<file path="src/rtl/riscv_pkg.sv">
// Shared RV32I control definitions: opcodes, ALU operations, mux selects,
// multi-cycle controller states and the branch condition helper.
package riscv_pkg;

   typedef enum logic [6:0] {
      RType    = 7'b0110011,
      Load     = 7'b0000011,
      IType    = 7'b0010011,
      SType    = 7'b0100011,
      BType    = 7'b1100011,
      AddUpp   = 7'b0010111,  // auipc
      LoadUpp  = 7'b0110111,  // lui
      JumpImm  = 7'b1101111,  // jal
      JumpLink = 7'b1100111   // jalr
   } opcode_t;

   typedef enum logic [3:0] {
      ALU_ADD  = 4'd0,
      ALU_SUB  = 4'd1,
      ALU_AND  = 4'd2,
      ALU_OR   = 4'd3,
      ALU_XOR  = 4'd4,
      ALU_SLT  = 4'd5,
      ALU_SLTU = 4'd6,
      ALU_SLL  = 4'd7,
      ALU_SRL  = 4'd8,
      ALU_SRA  = 4'd9
   } alu_op_t;

   typedef enum logic [2:0] {
      IMM_I = 3'd0,
      IMM_S = 3'd1,
      IMM_B = 3'd2,
      IMM_U = 3'd3,
      IMM_J = 3'd4
   } imm_src_t;

   typedef enum logic [1:0] {
      RES_ALUOUT    = 2'b00,
      RES_READDATA  = 2'b01,
      RES_ALURESULT = 2'b10,
      RES_IMMEXT    = 2'b11
   } result_src_t;

   typedef enum logic [3:0] {
      S_FETCH    = 4'd0,
      S_DECODE   = 4'd1,
      S_MEMADR   = 4'd2,
      S_MEMREAD  = 4'd3,
      S_MEMWB    = 4'd4,
      S_MEMWRITE = 4'd5,
      S_EXECR    = 4'd6,
      S_ALUWB    = 4'd7,
      S_EXECI    = 4'd8,
      S_BRANCH   = 4'd9,
      S_JAL      = 4'd10,
      S_JALR     = 4'd11,
      S_LUI      = 4'd12,
      S_AUIPC    = 4'd13,
      S_TRAP     = 4'd14
   } mcstate_t;

   // ALU operand A / B select encodings
   localparam logic [1:0] SRCA_PC    = 2'b00;
   localparam logic [1:0] SRCA_OLDPC = 2'b01;
   localparam logic [1:0] SRCA_RS1   = 2'b10;
   localparam logic [1:0] SRCB_RS2   = 2'b00;
   localparam logic [1:0] SRCB_IMM   = 2'b01;
   localparam logic [1:0] SRCB_FOUR  = 2'b10;

   // Branch outcome from the ALU flags; 010/011 are not branches and never take.
   function automatic logic branch_taken(input logic [2:0] funct3,
                                         input logic       zero,
                                         input logic       lt,
                                         input logic       ltu);
      case (funct3)
         3'b000:  return zero;
         3'b001:  return !zero;
         3'b100:  return lt;
         3'b101:  return !lt;
         3'b110:  return ltu;
         3'b111:  return !ltu;
         default: return 1'b0;
      endcase
   endfunction

endpackage

</file>
<file path="src/rtl/alu_decoder_v2.sv">
// ALU operation decode from funct3/funct7[5]. op5 separates register
// (sub allowed) from immediate forms, where only srai looks at funct7[5].
module alu_decoder_v2
   import riscv_pkg::*;
(
   input  logic [2:0] funct3,
   input  logic       funct7_5,
   input  logic       op5,
   input  logic       is_branch,
   output alu_op_t    alu_control
);

   // Map funct fields onto an ALU operation; branches always compare by subtracting.
   always_comb begin
      // NOTE: default assigned first so every path drives the output and no latch is inferred.
      alu_control = ALU_ADD;
      if (is_branch) begin
         alu_control = ALU_SUB;
      end else begin
         case (funct3)
            3'b000:  alu_control = (op5 && funct7_5) ? ALU_SUB : ALU_ADD;
            3'b001:  alu_control = ALU_SLL;
            3'b010:  alu_control = ALU_SLT;
            3'b011:  alu_control = ALU_SLTU;
            3'b100:  alu_control = ALU_XOR;
            3'b101:  alu_control = funct7_5 ? ALU_SRA : ALU_SRL;
            3'b110:  alu_control = ALU_OR;
            default: alu_control = ALU_AND;
         endcase
      end
   end

endmodule

</file>
<file path="src/rtl/multicycle_control_fsm.sv">
// Multi-cycle RV32I controller: sequences each instruction through the shared
// memory and single ALU, stalls on mem_ready_i, traps on illegal opcodes and
// memory timeouts. Outputs are decoded from state; FETCH enables and branch
// PCWrite are additionally gated by the current-cycle inputs.
module multicycle_control_fsm
   import riscv_pkg::*;
#(
   parameter int INSTR_WIDTH = 32,
   parameter int MEM_TIMEOUT = 15,
   parameter int TO_WIDTH    = 4
) (
   input  logic                   clk,
   input  logic                   rst,
   input  logic [INSTR_WIDTH-1:0] instr_i,
   input  logic                   zero_i,
   input  logic                   lt_i,
   input  logic                   ltu_i,
   input  logic                   mem_ready_i,
   output logic                   PCWrite_o,
   output logic                   AdrSrc_o,
   output logic                   MemRead_o,
   output logic                   MemWrite_o,
   output logic                   IRWrite_o,
   output logic [1:0]             ResultSrc_o,
   output logic [1:0]             ALUSrcA_o,
   output logic [1:0]             ALUSrcB_o,
   output logic [3:0]             ALUControl_o,
   output logic [2:0]             ImmSrc_o,
   output logic                   RegWrite_o,
   output logic                   trap_o,
   output logic [3:0]             state_o
);

   mcstate_t            state, state_next;
   logic [TO_WIDTH-1:0] to_cnt;
   logic                trap;
   logic                waiting;
   logic                timeout_hit;
   alu_op_t             alu_sel;

   logic [2:0] funct3;
   logic       funct7_5;
   logic       op5;
   logic       unused_instr;

   assign funct3       = instr_i[14:12];
   assign funct7_5     = instr_i[30];
   assign op5          = instr_i[5];
   assign unused_instr = ^{instr_i[INSTR_WIDTH-1:31], instr_i[29:15], instr_i[11:7]};

   assign waiting     = (state == S_FETCH) || (state == S_MEMREAD) || (state == S_MEMWRITE);
   // A ready in the same cycle takes priority, so timeout only fires without it.
   assign timeout_hit = (MEM_TIMEOUT != 0) && waiting && !mem_ready_i &&
                        (to_cnt == TO_WIDTH'(MEM_TIMEOUT));

   alu_decoder_v2 u_alu_dec (
      .funct3      (funct3),
      .funct7_5    (funct7_5),
      .op5         (op5),
      .is_branch   (state == S_BRANCH),
      .alu_control (alu_sel)
   );

   // Next-state selection.
   always_comb begin
      state_next = state;
      case (state)
         S_FETCH: begin
            if (mem_ready_i)      state_next = S_DECODE;
            else if (timeout_hit) state_next = S_TRAP;
         end
         S_DECODE: begin
            case (instr_i[6:0])
               Load, SType: state_next = S_MEMADR;
               RType:       state_next = S_EXECR;
               IType:       state_next = S_EXECI;
               BType:       state_next = S_BRANCH;
               JumpImm:     state_next = S_JAL;
               JumpLink:    state_next = S_JALR;
               LoadUpp:     state_next = S_LUI;
               AddUpp:      state_next = S_AUIPC;
               default:     state_next = S_TRAP;
            endcase
         end
         S_MEMADR:   state_next = op5 ? S_MEMWRITE : S_MEMREAD;
         S_MEMREAD: begin
            if (mem_ready_i)      state_next = S_MEMWB;
            else if (timeout_hit) state_next = S_TRAP;
         end
         S_MEMWRITE: begin
            if (mem_ready_i)      state_next = S_FETCH;
            else if (timeout_hit) state_next = S_TRAP;
         end
         S_MEMWB, S_ALUWB, S_LUI:              state_next = S_FETCH;
         S_EXECR, S_EXECI, S_JAL, S_JALR, S_AUIPC: state_next = S_ALUWB;
         S_BRANCH:   state_next = (funct3[2:1] == 2'b01) ? S_TRAP : S_FETCH;
         default:    state_next = S_TRAP;
      endcase
   end

   // State, memory-wait counter and sticky trap flag.
   always_ff @(posedge clk or posedge rst) begin
      if (rst) begin
         state  <= S_FETCH;
         to_cnt <= '0;
         trap   <= 1'b0;
      end else begin
         // NOTE: non-blocking assignments so every register samples pre-edge values.
         state <= state_next;
         if (state_next != state)
            to_cnt <= '0;
         else if (waiting && !mem_ready_i && (to_cnt != '1))
            to_cnt <= to_cnt + TO_WIDTH'(1);
         if (state_next == S_TRAP)
            trap <= 1'b1;
      end
   end

   // Datapath control decode; everything is forced low while rst is high.
   always_comb begin
      PCWrite_o    = 1'b0;
      AdrSrc_o     = 1'b0;
      MemRead_o    = 1'b0;
      MemWrite_o   = 1'b0;
      IRWrite_o    = 1'b0;
      ResultSrc_o  = RES_ALUOUT;
      ALUSrcA_o    = SRCA_PC;
      ALUSrcB_o    = SRCB_RS2;
      ALUControl_o = ALU_ADD;
      ImmSrc_o     = IMM_I;
      RegWrite_o   = 1'b0;
      trap_o       = 1'b0;
      state_o      = '0;
      if (!rst) begin
         trap_o  = trap;
         state_o = state;
         case (state)
            S_FETCH: begin
               MemRead_o   = 1'b1;
               ALUSrcB_o   = SRCB_FOUR;
               ResultSrc_o = RES_ALURESULT;
               IRWrite_o   = mem_ready_i;
               PCWrite_o   = mem_ready_i;
            end
            S_DECODE: begin
               ALUSrcA_o = SRCA_OLDPC;
               ALUSrcB_o = SRCB_IMM;
               ImmSrc_o  = IMM_B;
            end
            S_MEMADR: begin
               ALUSrcA_o = SRCA_RS1;
               ALUSrcB_o = SRCB_IMM;
               ImmSrc_o  = op5 ? IMM_S : IMM_I;
            end
            S_MEMREAD: begin
               AdrSrc_o  = 1'b1;
               MemRead_o = 1'b1;
            end
            S_MEMWB: begin
               ResultSrc_o = RES_READDATA;
               RegWrite_o  = 1'b1;
            end
            S_MEMWRITE: begin
               AdrSrc_o   = 1'b1;
               MemWrite_o = 1'b1;
            end
            S_EXECR: begin
               ALUSrcA_o    = SRCA_RS1;
               ALUControl_o = alu_sel;
            end
            S_EXECI: begin
               // Immediate ops still take rs1 as the first operand.
               ALUSrcA_o    = SRCA_RS1;
               ALUSrcB_o    = SRCB_IMM;
               ALUControl_o = alu_sel;
            end
            S_ALUWB: begin
               RegWrite_o = 1'b1;
            end
            S_BRANCH: begin
               ALUSrcA_o    = SRCA_RS1;
               ALUControl_o = alu_sel;
               PCWrite_o    = branch_taken(funct3, zero_i, lt_i, ltu_i);
            end
            S_JAL: begin
               ALUSrcA_o = SRCA_OLDPC;
               ALUSrcB_o = SRCB_FOUR;
               PCWrite_o = 1'b1;
            end
            S_JALR: begin
               ALUSrcA_o   = SRCA_RS1;
               ALUSrcB_o   = SRCB_IMM;
               ResultSrc_o = RES_ALURESULT;
               PCWrite_o   = 1'b1;
            end
            S_LUI: begin
               ImmSrc_o    = IMM_U;
               ResultSrc_o = RES_IMMEXT;
               RegWrite_o  = 1'b1;
            end
            S_AUIPC: begin
               ALUSrcA_o = SRCA_OLDPC;
               ALUSrcB_o = SRCB_IMM;
               ImmSrc_o  = IMM_U;
            end
            default: ;  // TRAP: every enable stays low
         endcase
      end
   end

endmodule
</file>
<file path="config.mk">
export PLATFORM = ihp-sg13g2
export DESIGN_NAME = multicycle_control_fsm
export DESIGN_NICKNAME = d
export VERILOG_FILES = /design/src/rtl/riscv_pkg.sv /design/src/rtl/alu_decoder_v2.sv /design/src/rtl/multicycle_control_fsm.sv
export SDC_FILE = /design/constraint.sdc
export NUM_CORES = 1
export LEC_CHECK = 0
export BUFFER_PORTS_ARGS = -buffer_cell sg13g2_buf_2
export CAP_MARGIN = 20
export CORE_MARGIN = 20
export CORE_UTILIZATION = 25
export CTS_CLUSTER_SIZE = 5
export DETAILED_ROUTE_END_ITERATION = 10
export SETUP_SLACK_MARGIN = 0.05
export SKIP_LAST_GASP = 1
export SLEW_MARGIN = 20
export SYNTH_ARGS = -nofsm -noshare
export SYNTH_HDL_FRONTEND = slang
export SYNTH_HIERARCHICAL = 1
export SYNTH_SLANG_ARGS = --single-unit
</file>
<file path="constraint.sdc">
create_clock -name clk -period 2.8 [get_ports clk]
set_input_delay 0.42 -clock clk [delete_from_list [all_inputs] [get_ports clk]]
set_output_delay 0.42 -clock clk [all_outputs]
set_load 0.01 [all_outputs]
</file>
==> qor.yml <==
viasPerCell: 5.81
num_vias: 1430
grt-busiest-layer: "Metal2"
die_area_um2: 18400
outcome: "complete, no violations"
setup_tns_ps: 0
initial_utilization_pct: 26.4
dr.pass1.iters: 4
coreArea_um2: 8620
cts_root_buf: "buf_4"
max_slew_margin_pct: 83.9
grt_usage_pct: 4.20
rsz0062_at_grt: "false"
swShare_pct: 45.2
hold_buffers: 0
die_x_um: 135
multiInputGateArea_um2: 1650
routedWlPerCell_um: 22.4
final_cell_mix: "39 x buf_2, 31 x nor2_1, 14 x a21oi_1, 14 x buf_1"
metal4_usage_pct: 0
synth-main-ff-cell: "dfrbpq_1"
grt-ovfl-total: 0
finalHoldViolCount: 0
ys_types: 31
dp_hpwl_mm: 4.65
grt_pass1_vias: 1455
wirelength_mm: 5.52
synth.top_cell.area_share_pct: 19.3
regArea_um2: 441
power.internal_w: 0.000518
postCtsSetupBuffers: 0
clock_latency_ps: 160
drive_gt1_share_pct: 18.7
grt_max_degree: 9
io_pins: 62
syn_avg_cell_area_um2: 11.4
grt_pass1_wl_mm: 8.73
drv_cap: 0
layout_commonest_cell: "buf_2"
wl_metal3_mm: 2.49
num-nets-final: 285
period_needed_ps: 1860
synth_seq_cells: 9
setup_viol: 0
period_share_pct: 66.3
finalWorstSetupSlack_ps: 943
cts_htree_levels: 1
n_fill_cell: 627
cp_max_fo: 8
start_kind: "flip-flop"
maxSlewViolCount: 0
first_iter_violations: 119
synthesis.nets: 238
gp_congestion: 0.509
clockBufferDepth: 2
combinationalPowerShare_pct: 66.7
cts.sinks: 9
cts_buffers: 3
drt.antenna.violating_nets: 0
p_leak_nw: 376
peakVddDrop_uv: 2140
drc_errors: 0
placementRows: 24
wl_metal2_mm: 2.94
power.switching_w: 0.000428
fanout_violations: 0
routed-wl-metal4_um: 88
cts_tree: "done"
power_frac_seq_pct: 26.1
fmax_mhz: 538
skew_ps: 0.129
synth_top_cells_by_area: "dfrbpq_1 19%, nor2_1 9.9%, a21oi_1 5.6%"
die_height_um: 135
worstSetupEndpointType: "primary output"
cts_resized: 0
worstHoldPathType: "reg -> reg"
crit_required_ps: 2380
yosysSeqAreaShare_pct: 19.3
synth_area_um2: 2280
power.share.clock_pct: 7.2
pre_cts_slack_ps: 1060
io_buffer_count: 39
synth_largest_area_cell: "dfrbpq_1"
use_metal3_pct: 6.86
antenna_found_initial: 0
crit_type: "reg -> out"
postSynthCellCount: 200
ys_warn_count: 4
grt.metal2_usage_pct: 10.3
tap_cells: 0
reg2reg_from: "state[2]"
diodes: 0
worstPathArrival_ps: 1440
hold_path_startpoint: "trap"
clk_pin_slew_ps: 40
area_delta_synth_final_pct: 16.7
setup.worst_path.start: "state[2]"
power.density_nw_per_um2: 356
tightestPinTransition_ps: 404
==> logic make-up after synthesis <==
kind of cell | Yosys count | share of synthesized area (%)
buffers and inverters | 22 | 8.04
xor gates and xnor gates | 7 | 4.46
DFF | 9 | 19.3
other | 1 | 0.318
AOI/OAI and AO/OA | 39 | 17.2
and+or+nand+nor | 117 | 46.6
muxes | 5 | 4.06
==> layout make-up <==
type / instances / share of cell area (%)
clock buffers: 3 / 1.64
clock inverters: 1 / 0.205
inverters: 11 / 2.25
multi-input cells: 168 / 61.9
flip-flops and latches: 9 / 16.6
tie cells: 1 / 0.273
repair buffers: 53 / 17.1
==> flip-flops by register name, summed over array words and instances, names as in the netlist <==
name    flops
to_cnt      4
trap        1
state       4
==> layer usage <==
layer / share of wire [%] / up-vias
Metal5: 0 / -
Metal4: 1.6 / 0
Metal3: 45 / 24
Metal2: 53 / 615
Metal1: - / 791
==> per-stage QoR <==
stage,instances,total power [W],cell area (um^2),hold slack (ps),utilization [%]
2_1_floorplan,200,0.000719,2280,263,-
3_3_place_gp,242,0.000877,2610,272,30.3
3_5_place_dp,242,0.000879,2610,276,30.3
4_1_cts,246,0.000949,2660,285,30.9
5_1_grt,246,0.00103,2660,294,30.9
6_report,246,0.000947,2660,281,30.9
==> critical path, cell delays in order, from the launching register on <==
cell	delay (ps)
dfrbpq_1	220
buf_1	170
buf_1	200
inv_1	180
nor2_1	90
a22oi_1	70
nor2_1	140
and2_1	130
buf_2	80
==> power by group through the flow <==
stage / Sequential [W] / Combinational (W) / Clock (W)
floorplan: 0.000249 / 0.000470 / 0
global placement: 0.000248 / 0.000629 / 0
detailed placement: 0.000249 / 0.000630 / 0
CTS: 0.000247 / 0.000632 / 0.0000699
global route: 0.000250 / 0.000702 / 0.0000769
finish: 0.000247 / 0.000631 / 0.0000682
==> cells in the mapped netlist (all sizes together) (4+ instances only) <==
| cell | number |
|---|---|
| xnor2 | 4 |
| buf | 11 |
| nand2b | 12 |
| inv | 11 |
| nor3 | 12 |
| nand2 | 12 |
| a21oi | 14 |
| a22oi | 5 |
| nor2 | 31 |
| o21ai | 13 |
| nand3b | 7 |
| mux2 | 5 |
| and2 | 8 |
| nor4 | 8 |
| nor2b | 13 |
| nand3 | 6 |
| a21o | 5 |
| dfrbpq | 9 |
==> final timing paths <==
path	slack, ps	depth (start not counted)	end
setup / recovery	940	8	ALUControl_o[1]
hold / removal	280	1	trap
setup reg to reg	1150	8	to_cnt[2]
hold reg to reg	280	1	trap
max in group asynchronous	1790	4	to_cnt[2]
min in group asynchronous	730	3	state[1]
Note: power is estimated with default switching activity, not from simulation.
